$ cat config.mk
export PLATFORM = asap7
export DESIGN_NAME = io_output_flat
export DESIGN_NICKNAME = d
export VERILOG_FILES = /design/src/rtl/io_output_pkg.sv /design/src/rtl/io_output_if.sv /design/src/rtl/io_out_chan.sv /design/src/rtl/io_output.sv /design/src/flat_wrapper.sv
export SDC_FILE = /design/constraint.sdc
export NUM_CORES = 1
export LEC_CHECK = 0
export ABC_AREA = 1
export BUFFER_PORTS_ARGS = -buffer_cell BUFx2_ASAP7_75t_R
export CORE_ASPECT_RATIO = 1.2
export CORE_MARGIN = 1.2
export CORE_UTILIZATION = 50
export CORNER = BC
export DETAILED_ROUTE_END_ITERATION = 7
export PLACE_DENSITY = 0.79
export SLEW_MARGIN = 20
export SYNTH_ARGS = -nofsm -noshare
export SYNTH_HDL_FRONTEND = slang
export SYNTH_SLANG_ARGS = --single-unit
$ cat constraint.sdc
# times in ps, capacitances in fF
create_clock -name io_clk -period 419 [get_ports io_clk]
set_clock_uncertainty 20 [all_clocks]
set_input_delay 41.9 -clock io_clk [delete_from_list [all_inputs] [get_ports io_clk]]
set_output_delay 41.9 -clock io_clk [all_outputs]
set_load 2 [all_outputs]
$ cat src/rtl/io_output_pkg.sv
// io_output_pkg: shared I/O address codes (addr[7:2]) and STATUS bit positions.
package io_output_pkg;
  localparam logic [5:0] A_PORT0  = 6'b100000;
  localparam logic [5:0] A_PORT1  = 6'b100001;
  localparam logic [5:0] A_PORT2  = 6'b100010;
  localparam logic [5:0] A_STATUS = 6'b100011;
  localparam logic [5:0] A_INPUT  = 6'b100100;
  localparam int ST_VALID_LSB = 0;
  localparam int ST_OVR_LSB   = 4;
  localparam int N_PORTS      = 3;
endpackage

$ cat src/rtl/io_output_if.sv
// io_output_if: CPU store/readback bus plus the three output-port handshakes.
interface io_output_if;
  logic [31:0] addr;
  logic [31:0] wdata;
  logic        io_we;
  logic [31:0] io_read_data;
  logic [31:0] out_port0;
  logic [31:0] out_port1;
  logic [31:0] out_port2;
  logic [2:0]  out_valid;
  logic [2:0]  out_ack;
  modport master (
    output addr, wdata, io_we, out_ack,
    input  io_read_data, out_port0, out_port1, out_port2, out_valid
  );
  modport slave (
    input  addr, wdata, io_we, out_ack,
    output io_read_data, out_port0, out_port1, out_port2, out_valid
  );
endinterface

$ cat src/rtl/io_out_chan.sv
// io_out_chan: one output port -- data register, pending flag and sticky overrun.
module io_out_chan #(
  parameter logic [31:0] RST_VAL = 32'h0000_0000
) (
  input  logic        clk,
  input  logic        rst,
  input  logic        i_we,
  input  logic        i_ack,
  input  logic        i_clr,
  input  logic [31:0] i_wdata,
  output logic [31:0] o_data,
  output logic        o_valid,
  output logic        o_overrun
);
  logic [31:0] r_data;
  logic        r_valid;
  logic        r_ovr;
  // a fresh overrun wins over a same-cycle write-1-to-clear
  always_ff @(posedge clk) begin
    if (rst) begin
      r_data  <= RST_VAL;
      r_valid <= 1'b0;
      r_ovr   <= 1'b0;
    end else begin
      if (i_we) r_data <= i_wdata;
      r_valid <= i_we | (r_valid & ~i_ack);
      r_ovr   <= (i_we & r_valid & ~i_ack) | (r_ovr & ~i_clr);
    end
  end
  assign o_data    = r_data;
  assign o_valid   = r_valid;
  assign o_overrun = r_ovr;
endmodule

$ cat src/rtl/io_output.sv
// io_output: memory-mapped output ports -- address decode, readback mux and STATUS.
module io_output
  import io_output_pkg::*;
#(
  parameter logic [31:0] OUT_RESET = 32'h0000_0000
) (
  input logic        io_clk,
  input logic        reset,
  io_output_if.slave bus
);
  logic [5:0]  w_sel;
  logic [2:0]  w_we;
  logic [2:0]  w_clr;
  logic [2:0]  w_valid;
  logic [2:0]  w_ovr;
  logic [31:0] w_data [N_PORTS];
  logic [31:0] w_status;
  assign w_sel = bus.addr[7:2];
  assign w_clr = (bus.io_we && w_sel == A_STATUS) ? bus.wdata[ST_OVR_LSB +: 3] : 3'b000;
  genvar g;
  for (g = 0; g < N_PORTS; g++) begin : g_chan
    assign w_we[g] = bus.io_we && (w_sel == A_PORT0 + 6'(g));
    io_out_chan #(.RST_VAL(OUT_RESET)) u_chan (
      .clk      (io_clk),
      .rst      (reset),
      .i_we     (w_we[g]),
      .i_ack    (bus.out_ack[g]),
      .i_clr    (w_clr[g]),
      .i_wdata  (bus.wdata),
      .o_data   (w_data[g]),
      .o_valid  (w_valid[g]),
      .o_overrun(w_ovr[g])
    );
  end
  always_comb begin
    w_status = 32'h0;
    w_status[ST_VALID_LSB +: 3] = w_valid;
    w_status[ST_OVR_LSB +: 3]   = w_ovr;
  end
  assign bus.out_port0 = w_data[0];
  assign bus.out_port1 = w_data[1];
  assign bus.out_port2 = w_data[2];
  assign bus.out_valid = w_valid;
  assign bus.io_read_data = (w_sel == A_PORT0)  ? w_data[0] :
                            (w_sel == A_PORT1)  ? w_data[1] :
                            (w_sel == A_PORT2)  ? w_data[2] :
                            (w_sel == A_STATUS) ? w_status  : 32'h0;
endmodule

$ cat src/flat_wrapper.sv
// flat-port wrapper written by rule: the top's interface ports become plain ports
module io_output_flat import io_output_pkg::*;
#(
  parameter logic [31:0] OUT_RESET = 32'h0000_0000
)
  (io_clk, reset, bus_addr, bus_wdata, bus_io_we, bus_out_ack, bus_io_read_data, bus_out_port0, bus_out_port1, bus_out_port2, bus_out_valid);
  io_output_if bus_i ();
  input logic io_clk;
  input logic reset;
  input wire logic [$bits(bus_i.addr)-1:0] bus_addr;
  input wire logic [$bits(bus_i.wdata)-1:0] bus_wdata;
  input wire logic [$bits(bus_i.io_we)-1:0] bus_io_we;
  input wire logic [$bits(bus_i.out_ack)-1:0] bus_out_ack;
  output wire logic [$bits(bus_i.io_read_data)-1:0] bus_io_read_data;
  output wire logic [$bits(bus_i.out_port0)-1:0] bus_out_port0;
  output wire logic [$bits(bus_i.out_port1)-1:0] bus_out_port1;
  output wire logic [$bits(bus_i.out_port2)-1:0] bus_out_port2;
  output wire logic [$bits(bus_i.out_valid)-1:0] bus_out_valid;
  assign bus_i.addr = bus_addr;
  assign bus_i.wdata = bus_wdata;
  assign bus_i.io_we = bus_io_we;
  assign bus_i.out_ack = bus_out_ack;
  assign bus_io_read_data = bus_i.io_read_data;
  assign bus_out_port0 = bus_i.out_port0;
  assign bus_out_port1 = bus_i.out_port1;
  assign bus_out_port2 = bus_i.out_port2;
  assign bus_out_valid = bus_i.out_valid;
  io_output #(.OUT_RESET(OUT_RESET)) u_core (.io_clk(io_clk), .reset(reset), .bus(bus_i));
endmodule
=== After elaboration in Yosys (flattened, before gate mapping) ===
Index checks and enable logic that the tools add are counted.

* Register bits after elaboration: 102
* Input bits: 70
* Output and inout port bits: 131
* Logic and storage cells: 46

* Eq/ne operators: 4
* Multiplexer cells: 5
* Bitwise logic cells: 24
* Reduce and logical (&&, ||, !) cells: 4

{| class="wikitable"
|+ Operator list
! kind !! count
|-
| $mux 32 || 3
|-
| $eq 6x6->1 const B || 4
|-
| $and 1x1->1 || 12
|-
| $mux 7 || 1
|-
| $not 1->1 || 6
|-
| $or 1x1->1 || 6
|-
| $logic_and 1x1->1 || 4
|-
| $mux 3 || 1
|}

=== Depth between registers and ports, before layout ===
Gate-level depths: netlist of run 1.

* Word-level depth: 6
* Depth in mapped cells: 8
* Depth with buffers taken out: 7

=== Hierarchy ===
A second synthesis of run 1 with hierarchy kept.

* Cell total of the unflattened synthesis: 607
* Area, all modules: 81.517 um^2

{| class="wikitable"
|+ Modules (own cells, without submodules)
! module !! times used !! cells an instance !! area each (um^2) !! sequential area each (um^2)
|-
| io_out_chan || 3 || 148 || 21.112 || 9.914
|-
| io_output || 1 || 163 || 18.181 || 0.000
|}

=== Worst setup path before layout of run 1 ===
OpenSTA, ideal clock, no wires.

* Kind: input to output
* Start: input bus_addr[3]
* End: output bus_io_read_data[11]
* Arrival: 162.3 ps
* Required time: 357.1 ps
* Slack: 194.8 ps
* Cell stages on the path: 8
* Path buffers: 1
* Path through: INVx1 -> NAND2x2 -> INVx3 -> NAND2x2 -> BUFx3 -> NOR2x1 -> NOR2x1 -> OAI21x1

* Longest elaborated chain between the ends: 4
* Elaborated cells on any way between the ends: 6
* Those cells by class: eq/ne: 3; mux: 3

{| class="wikitable"
|+ RTL lines
! what !! RTL line !! text
|-
| from (decl) || flat_wrapper.sv:10 || <nowiki>input wire logic [$bits(bus_i.addr)-1:0] bus_addr;</nowiki>
|-
| $eq 6x6->1 || io_output.sv:46 || <nowiki>(w_sel == A_PORT2) ? w_data[2] :</nowiki>
|-
| $mux 32 || io_output.sv:46 ||
|-
| $mux 32 || io_output.sv:45 || <nowiki>(w_sel == A_PORT1) ? w_data[1] :</nowiki>
|-
| $mux 32 (*) || io_output.sv:44 || <nowiki>assign bus.io_read_data = (w_sel == A_PORT0) ? w_data[0] :</nowiki>
|-
| to (decl) || flat_wrapper.sv:14 || <nowiki>output wire logic [$bits(bus_i.io_read_data)-1:0] bus_io_read_data;</nowiki>
|}

Mark *: on every way between the ends. The rest lies on a longest branch, timed or not.

=== Worst setup path in the final report of run 1 ===
* Start: input bus_addr[6]
* End: output bus_io_read_data[19]

Same word-level chain as after synthesis.

==> results of run 1 <==
-- how the worst max path moves through the flow --
stage	cells past startpoint	startpoint	to
3_5_place_dp	10	bus_addr[6]	bus_io_read_data[22]
3_3_place_gp	10	bus_addr[6]	bus_io_read_data[22]
6_report	10	bus_addr[6]	bus_io_read_data[19]
4_1_cts	10	bus_addr[6]	bus_io_read_data[22]
5_1_grt	10	bus_addr[6]	bus_io_read_data[16]
2_1_floorplan	8	bus_addr[3]	bus_io_read_data[11]
-- layout by cell type, fill, tap and decap left out --
| cell | Yosys | routed |
|---|---|---|
| NAND2x1 | 26 | 26 |
| NOR2x1 | 265 | 265 |
| NOR2x2 | 7 | 7 |
| BUFx6f | 13 | 5 |
| BUFx4 | 4 | 9 |
| AOI22x1 | 12 | 12 |
| DFFHQNx1 | 102 | 102 |
| INVx3 | 1 | 3 |
| INVx2 | 1 | 1 |
| OAI21x1 | 119 | 119 |
| INVx1 | 110 | 109 |
| BUFx4f | 0 | 2 |
| AOI21x1 | 9 | 9 |
| BUFx2 | 8 | 227 |
| NAND3x1 | 1 | 1 |
| BUFx3 | 12 | 4 |
| NAND2x2 | 6 | 6 |
| OA21x2 | 3 | 3 |
| NOR3x1 | 1 | 1 |
-- per-stage QoR --
stage / util / instance area (sq um) / power, W / setup slack [ps]
2_1_floorplan: - / 83.4 / 0.000430 / 195
3_3_place_gp: 0.596 / 96.1 / 0.000454 / 125
3_5_place_dp: 0.596 / 96.1 / 0.000455 / 124
4_1_cts: 0.625 / 101 / 0.000641 / 124
5_1_grt: 0.627 / 101 / 0.000655 / 114
6_report: 0.627 / 101 / 0.000641 / 124
-- cells by family after synthesis --
| kind of cell | Yosys count |
|---|---|
| buffers and inverters | 150 |
| flip-flops | 102 |
| AND/OR/NAND/NOR | 306 |
| AO/OA/AOI/OAI | 143 |
-- power by group --
| group | internal [W] | total, W | leakage (nW) | switching, W |
|---|---|---|---|---|
| clock network | 0.0000705 | 0.000191 | 0.995 | 0.000120 |
| registers | 0.000368 | 0.000370 | 16.8 | 0.00000164 |
| logic | 0.0000321 | 0.0000805 | 41.9 | 0.0000483 |
-- layer usage --
metal | vias up | share of wire | GRT usage
M7 | - | 0 | 0
M6 | 0 | 0 | 0
M5 | 0 | 0.039 | 0.0331
M4 | 103 | 0.10 | 0.0344
M3 | 362 | 0.48 | 0.200
M2 | 3206 | 0.37 | 0.215
M1 | 2525 | - | -
-- cell type report --
type                       instances  share of cell area
timing repair buffer             234               0.173
inverter                         112              0.0491
tap                              102              0.0294
clock buffer                      13              0.0128
sequential                       102               0.294
multi-input combinational        449               0.441
clock inverter                     1            0.000720
-- flip-flops by register name (all words and copies together) (netlist names) --
name                            count
u_core.g_chan.u_chan.o_data        96
u_core.g_chan.u_chan.o_overrun      3
u_core.g_chan.u_chan.o_valid        3
-- critical path, stage by stage --
cell,delay [ps]
BUFx2,13
INVx2,5
NAND2x1,11
NOR2x1,19
NAND2x2,50
BUFx3,33
NOR2x1,11
NOR2x1,11
OAI21x1,8
BUFx2,17
==> flow_summary.yaml, run 1 <==
outcome:
  outcome: "complete, no violations"
setup_path:
  reg2reg_slack_ps: 305
  crit_fanout: 21
  crit_arrival_ps: 233
  startpoint_type: "input port"
  worstSetupEndpointType: "primary output"
  worstSetupPathType: "input port to primary output"
  r2r_end: "u_core.g_chan[0].u_chan.o_overrun"
  reg2reg_from: "u_core.g_chan[0].u_chan.o_valid"
  crit_required_ps: 357
  reg2regPathDepth: 4
floorplanning:
  die_h_um: 16.5
  rows: 51
  core_area_sq_um: 161
  fp.dieArea_sq_um: 235
  dieWidth_um: 14.2
  start_util: 0.517
  pin_count: 201
drt:
  drtIter0Drc: 79
  ant_nets: 0
  drc: 0
  wl_m2_um: 708
  viasPerCell: 6.12
  wire_per_inst_um: 1.87
  m4WireLength_um: 192
  vias: 6196
  first_pass_iters: 3
  dr_wl_m3_um: 916
  wl_um: 1890
global_route:
  grt_overflow: 0
  grt_pass1_vias: 5961
  grt.total_usage: 0.0990
  grt_max_degree: 42
  grt_pass1_wl_um: 2970
clocking:
  h-tree-depth: 3
  cts.reportedPaths.clkPinSlew_ps: 22
  cts_made_buffers: 9
  cts-resized-gates: 0
  hold_buffers: 47
  post-cts-setup-buffers: 0
  cts-root-buf: "BUFx4"
  tritoncts: "built"
  clockBufferDepth: 2
  cts.sinks: 102
  clkLatencyLatePin_ps: 49
placement:
  post-dp-hpwl_um: 1340
  dpl.cell_count: 948
  place_congestion: 0.542
  portBuffers: 174
synthesis:
  ys_ff_latch: 102
  synth_top_area_share: 0.357
  avgSynthCellArea_sq_um: 0.119
  synth_comb_area_leader: "simple AND/OR/NAND/NOR gates"
  yosysUniqueCellTypes: 19
  synth-simple-area-share: 0.332
  async_reset_ff_frac: 0
  yosysSeqAreaShare: 0.357
  synth_commonest_cells: "NOR2x1 (265), OAI21x1 (119), INVx1 (110)"
  synth_cells: 701
  yosys.area_share.adder: 0
  syn-num-nets: 771
  synth.area.top_cells: "DFFHQNx1 (36%), NOR2x1 (28%), OAI21x1 (17%)"
  synth_area_leader_cell: "DFFHQNx1"
  synth-main-ff-cell: "DFFHQNx1"
  yosysMostFrequentCell: "NOR2x1"
  yosysWarnings: 1
  synthXorXnorAreaFrac: 0
  netlist_area_sq_um: 83.4
  synth-compound-area-share: 0.204
cells_and_area:
  fin_cells: 1013
  fill_cells: 846
  ff_latch_area_sq_um: 29.7
  finalNetCount: 978
  drive_above_1_share: 0.293
  synthToLayoutAreaGrowth_pct: 21.3
  num_antenna_cells: 0
  multi_input_area_sq_um: 44.7
power_and_ir_drop:
  power_density_nw_per_um2: 6330
  ir_drop_uv: 2000
  p_leak_nw: 59.7
sta:
  final.period_utilization: 0.704
  slew_violations: 0
  tns_ps: 0
  finalHoldViolCount: 0
  relSlewSlack: 0.530
  period_needed_ps: 295
  holdWs_ps: 1.47
  rsz0062_at_grt: "false"
  worst_pin_slew_ps: 150
  setup_viol: 0
  fmax_mhz: 3390
flow_run:
  cap_violations: 0
hold_path:
  min_to: "u_core.g_chan[1].u_chan.o_data[23]"
  min_path_type: "input port to register"
  holdCritStartpoint: "bus_wdata[23]"
  hold_path_depth: 4
Note: power is estimated with default switching activity, not from simulation.
==> inputs of run 2 (changes only) <==
CORE_UTILIZATION = 48   (was 50)
PLACE_DENSITY = 0.8   (was 0.79)
clock period = 240 ps   (was 419 ps; I/O delays follow)
==> run 2 against run 1 <==
Compared with the run above:
- utilization grew 3.0 points
- highest routed layer unchanged
- largest power group unchanged
- critical path depth unchanged
- design area increased by 9.3%
- sequential power is 74% higher
==> flow_summary.yaml, run 2 (synthesis gave the netlist of run 1 again) <==
setup_path:
  crit_arrival_ps: 174
  crit_fanout: 14
  startpoint_type: "input port"
  cp_cell_sequence: "BUFx2 > INVx1 > NAND2x2 > INVx3 > NAND2x2 > BUFx6f > NOR2x1 > NOR2x1 > OAI21x1 > BUFx2"
  cp.buffers_inverters: 5
  crit_path_max_incr_delay_ps: 23
  worstSetupEndpointType: "primary output"
  worstSetupPathType: "input port to primary output"
  slowest_stage: "BUFx6f"
  crit_required_ps: 196
  crit_family: "buffers and inverters"
clocking:
  cts-resized-gates: 0
  cts.sinks: 102
  tritoncts: "built"
  clkLatencyLatePin_ps: 49
  cts_made_buffers: 9
  clockBufferDepth: 2
  cts-root-buf: "BUFx4"
  cts.reportedPaths.clkPinSlew_ps: 22
  h-tree-depth: 3
drt:
  dr_wl_m3_um: 1000
  first_pass_iters: 4
  ant_nets: 0
  m4WireLength_um: 199
  wl_um: 2030
  drc: 0
  drtIter0Drc: 88
  viasPerCell: 6.20
  wl_m2_um: 734
  vias: 6958
  wire_per_inst_um: 1.81
sta:
  final.period_utilization: 0.907
  holdWs_ps: 4.45
  rsz0062_at_grt: "false"
  setup_viol: 0
  period_needed_ps: 218
  worst_slack_ps: 22.2
  fmax_mhz: 4590
  worst_pin_slew_ps: 78.7
  slew_violations: 0
  finalHoldViolCount: 0
  tns_ps: 0
  relSlewSlack: 0.754
power_and_ir_drop:
  pwr-share-seq: 0.505
  ir_drop_uv: 4750
  clkPwrFrac: 0.359
  p_leak_nw: 67.7
  switching_share: 0.246
  p_switching_w: 0.000315
  power_density_nw_per_um2: 11600
  pwr-share-comb: 0.136
  p_int_w: 0.000964
cells_and_area:
  final_cell_mix: "BUFx2 (320), NOR2x1 (265), OAI21x1 (119), INVx1 (109), DFFHQNx1 (102)"
  final_common_cell: "BUFx2"
  largest_register_ffs: 96
  fin_util: 0.657
  fill_cells: 898
  drive_above_1_share: 0.367
  finalNetCount: 1083
  num_antenna_cells: 0
  synthToLayoutAreaGrowth_pct: 32.7
hold_path:
  min_path_type: "input port to register"
placement:
  portBuffers: 174
  pre_cts_slack_ps: 23.3
  place_congestion: 0.552
  post-dp-hpwl_um: 1400
global_route:
  grt_pass1_vias: 6738
  grt_max_degree: 37
  grt_overflow: 0
  grt_pass1_wl_um: 3250
  grt.total_usage: 0.104
floorplanning:
  start_util: 0.495
  core_area_sq_um: 168
  dieWidth_um: 14.4
  pin_count: 201
  die_h_um: 16.8
  rows: 52
  fp.dieArea_sq_um: 243
flow_run:
  cap_violations: 0
outcome:
  outcome: "complete, no violations"
==> run 2: cell count changes in the layout (fill, tap and decap cells not counted), sizes merged <==
cell	before	now
BUF	247	355
INV	113	112
==> run 2: per-layer routing <==
metal	global-route usage	part of all wire	up-vias
M1	-	-	2737
M2	0.220	0.36	3686
M3	0.215	0.49	426
M4	0.0352	0.098	109
M5	0.0345	0.046	0
M6	0	0	0
M7	0	0	-
==> run 2: power groups by stage <==
stage               Combinational (W)  Clock [W]  Sequential (W)
floorplan                   0.0000788          0        0.000672
global placement             0.000122          0        0.000672
detailed placement           0.000123          0        0.000672
CTS                          0.000172   0.000462        0.000645
global route                 0.000181   0.000477        0.000646
finish                       0.000174   0.000459        0.000645
==> run 2: worst min-delay path: cells and delay by family <==
kind                   cells  cell delay (ps)
buffers and inverters      2               29
AND/OR/NAND/NOR            1               15
AO/OA/AOI/OAI              2               18
==> run 2: through the flow <==
step	cells	area (sq um)	total power (W)
final	1122	111	0.00128
after CTS	1122	111	0.00128
after global placement	962	97.9	0.000794
after global routing	1122	111	0.00130
after floorplan	701	83.4	0.000750
after detailed placement	962	97.9	0.000795
==> run 2: final timing paths <==
| kind | from | to | slack [ps] | depth (start not counted) |
|---|---|---|---|---|
| max | bus_addr[3] | bus_io_read_data[21] | 22 | 10 |
| min | bus_io_we | u_core.g_chan[1].u_chan.o_overrun | 4 | 5 |
| max reg2reg | u_core.g_chan[0].u_chan.o_valid | u_core.g_chan[0].u_chan.o_overrun | 125 | 4 |
| min reg2reg | u_core.g_chan[2].u_chan.o_overrun | u_core.g_chan[2].u_chan.o_overrun | 27 | 3 |
==> run 2: final cells by class <==
cell class | instances | area, sq um | area share
repair buffers | 339 | 26.0 | 0.235
clock buffers | 16 | 2.29 | 0.0207
flip-flops and latches | 102 | 29.7 | 0.269
multi-input cells | 449 | 44.7 | 0.404
well taps | 104 | 3.03 | 0.0274
inverters | 112 | 4.97 | 0.0449
==> run 2: what timing repair did <==
action / in CTS / in global routing
setup buffers: 0 / 0
hold endpoints to repair: 102 / 0
hold buffers: 144 / 0
==> inputs of run 3 (changes only) <==
SETUP_SLACK_MARGIN = 40.0   (was unset)
==> run 3 against run 2 <==
Compared with the run above:
- sequential share of layout area fell by 0.70 points
- clock power is essentially flat
- routed wire length up 3.0%
==> flow_summary.yaml, run 3 (synthesis gave the netlist of run 1 again) <==
hold_path:
  min_path_type: "input port to register"
  hold_path_depth: 6
  holdCritStartpoint: "bus_addr[4]"
  min_to: "u_core.g_chan[1].u_chan.o_overrun"
sta:
  slew_violations: 0
  holdWs_ps: 6.28
  period_needed_ps: 202
  rsz0062_at_grt: "true"
  relSlewSlack: 0.704
  setup_viol: 0
  fmax_mhz: 4940
  tns_ps: 0
  worst_pin_slew_ps: 94.8
  finalHoldViolCount: 0
  final.period_utilization: 0.843
cells_and_area:
  largest_register_ffs: 96
  final_common_cell: "BUFx2"
  final_cell_mix: "BUFx2 (310), NOR2x1 (252), OAI21x1 (119), INVx1 (108), DFFHQNx1 (102)"
  synthToLayoutAreaGrowth_pct: 36.2
  drive_above_1_share: 0.390
  finalNetCount: 1095
  num_antenna_cells: 0
global_route:
  grt_pass1_wl_um: 3320
  grt_overflow: 0
  grt_max_degree: 37
  grt_pass1_vias: 6820
  grt.total_usage: 0.106
floorplanning:
  dieWidth_um: 14.4
  fp.dieArea_sq_um: 243
  core_area_sq_um: 168
  rows: 52
  start_util: 0.495
  die_h_um: 16.8
  pin_count: 201
clocking:
  cts.sinks: 102
  cts_made_buffers: 9
  tritoncts: "built"
  clockBufferDepth: 2
  clkLatencyLatePin_ps: 49
  h-tree-depth: 3
  cts.reportedPaths.clkPinSlew_ps: 22
  cts-root-buf: "BUFx4"
setup_path:
  r2r_end: "u_core.g_chan[1].u_chan.o_overrun"
  worstSetupEndpointType: "primary output"
  crit_start: "bus_addr[7]"
  startpoint_type: "input port"
  cp.buffers_inverters: 3
  reg2reg_from: "u_core.g_chan[1].u_chan.o_valid"
  reg2regPathDepth: 5
  slowest_stage: "BUFx12f"
  cp_cell_sequence: "BUFx3 > NAND2x2 > NOR2x2 > NAND2x2 > BUFx12f > NOR2x1 > NOR2x1 > OAI21x1 > BUFx2"
  reg2reg_slack_ps: 113
  worstSetupPathType: "input port to primary output"
  crit_required_ps: 196
  crit_fanout: 15
  crit_arrival_ps: 158
  crit_path_max_incr_delay_ps: 18
  crit_family: "simple AND/OR/NAND/NOR gates"
drt:
  vias: 7049
  ant_nets: 0
  wl_um: 2090
  first_pass_iters: 4
  drtIter0Drc: 95
  wire_per_inst_um: 1.84
  viasPerCell: 6.22
  drc: 0
power_and_ir_drop:
  clkPwrFrac: 0.357
  power_density_nw_per_um2: 11300
  p_switching_w: 0.000319
  pwr-share-comb: 0.142
  p_int_w: 0.000970
  ir_drop_uv: 4630
  p_leak_nw: 71.1
  switching_share: 0.247
  pwr-share-seq: 0.501
placement:
  portBuffers: 174
  place_congestion: 0.552
  post-dp-hpwl_um: 1400
outcome:
  outcome: "complete, no violations"
flow_run:
  cap_violations: 0
==> run 3: worst max-delay path by stage <==
stage,depth (start not counted),endpoint,slack [ps]
floorplan,8,bus_io_read_data[11],52
global placement,10,bus_io_read_data[9],24
detailed placement,10,bus_io_read_data[9],23
CTS,10,bus_io_read_data[21],39
global route,10,bus_io_read_data[17],35
finish,9,bus_io_read_data[17],38
==> run 3: repair_timing <==
action | in CTS | in global routing
setup endpoints to repair | 26 | 26
cloned | 2 | 0
setup buffers | 5 | 2
hold endpoints to repair | 102 | 0
hold buffers | 147 | 0
pin swaps | 8 | 4
resized for setup | 44 | 8
==> run 3: tightest hold or removal path: stages <==
cell and delay, ps:
BUFx6f 10, NOR3x2 9, NAND3x1 14, OAI21x1 12, AOI21x1 6, BUFx2 13
==> run 3: routing by layer <==
layer | vias to the layer above | GRT usage | routed length (um)
M1 | 2760 | - | -
M2 | 3707 | 0.228 | 750
M3 | 475 | 0.224 | 1040
M5 | 0 | 0.0316 | 84
M4 | 107 | 0.0331 | 208
M7 | - | 0 | 0
M6 | 0 | 0 | 0
==> run 3: layout make-up <==
type,count,area [sq um]
tap,104,3.03
clock buffer,16,2.29
timing repair buffer,351,27.9
fill,865,54.7
multi-input combinational,449,45.6
inverter,112,5.04
sequential,102,29.7
==> run 3: per-stage QoR <==
stage,setup WS [ps],instances,area (sq um),util,power (W)
floorplan,51.6,701,83.4,-,0.000750
global placement,24.1,962,97.9,0.581,0.000794
detailed placement,23.3,962,97.9,0.581,0.000795
CTS,38.6,1132,113,0.672,0.00129
global route,34.9,1134,114,0.675,0.00131
finish,37.6,1134,114,0.675,0.00129
==> run 3: power by group through the flow <==
stage / clock (W) / combinational, W / sequential (W)
final: 0.000460 / 0.000183 / 0.000645
after global routing: 0.000477 / 0.000190 / 0.000646
after CTS: 0.000462 / 0.000180 / 0.000645
after detailed placement: 0 / 0.000123 / 0.000672
after global placement: 0 / 0.000122 / 0.000672
after floorplan: 0 / 0.0000788 / 0.000672
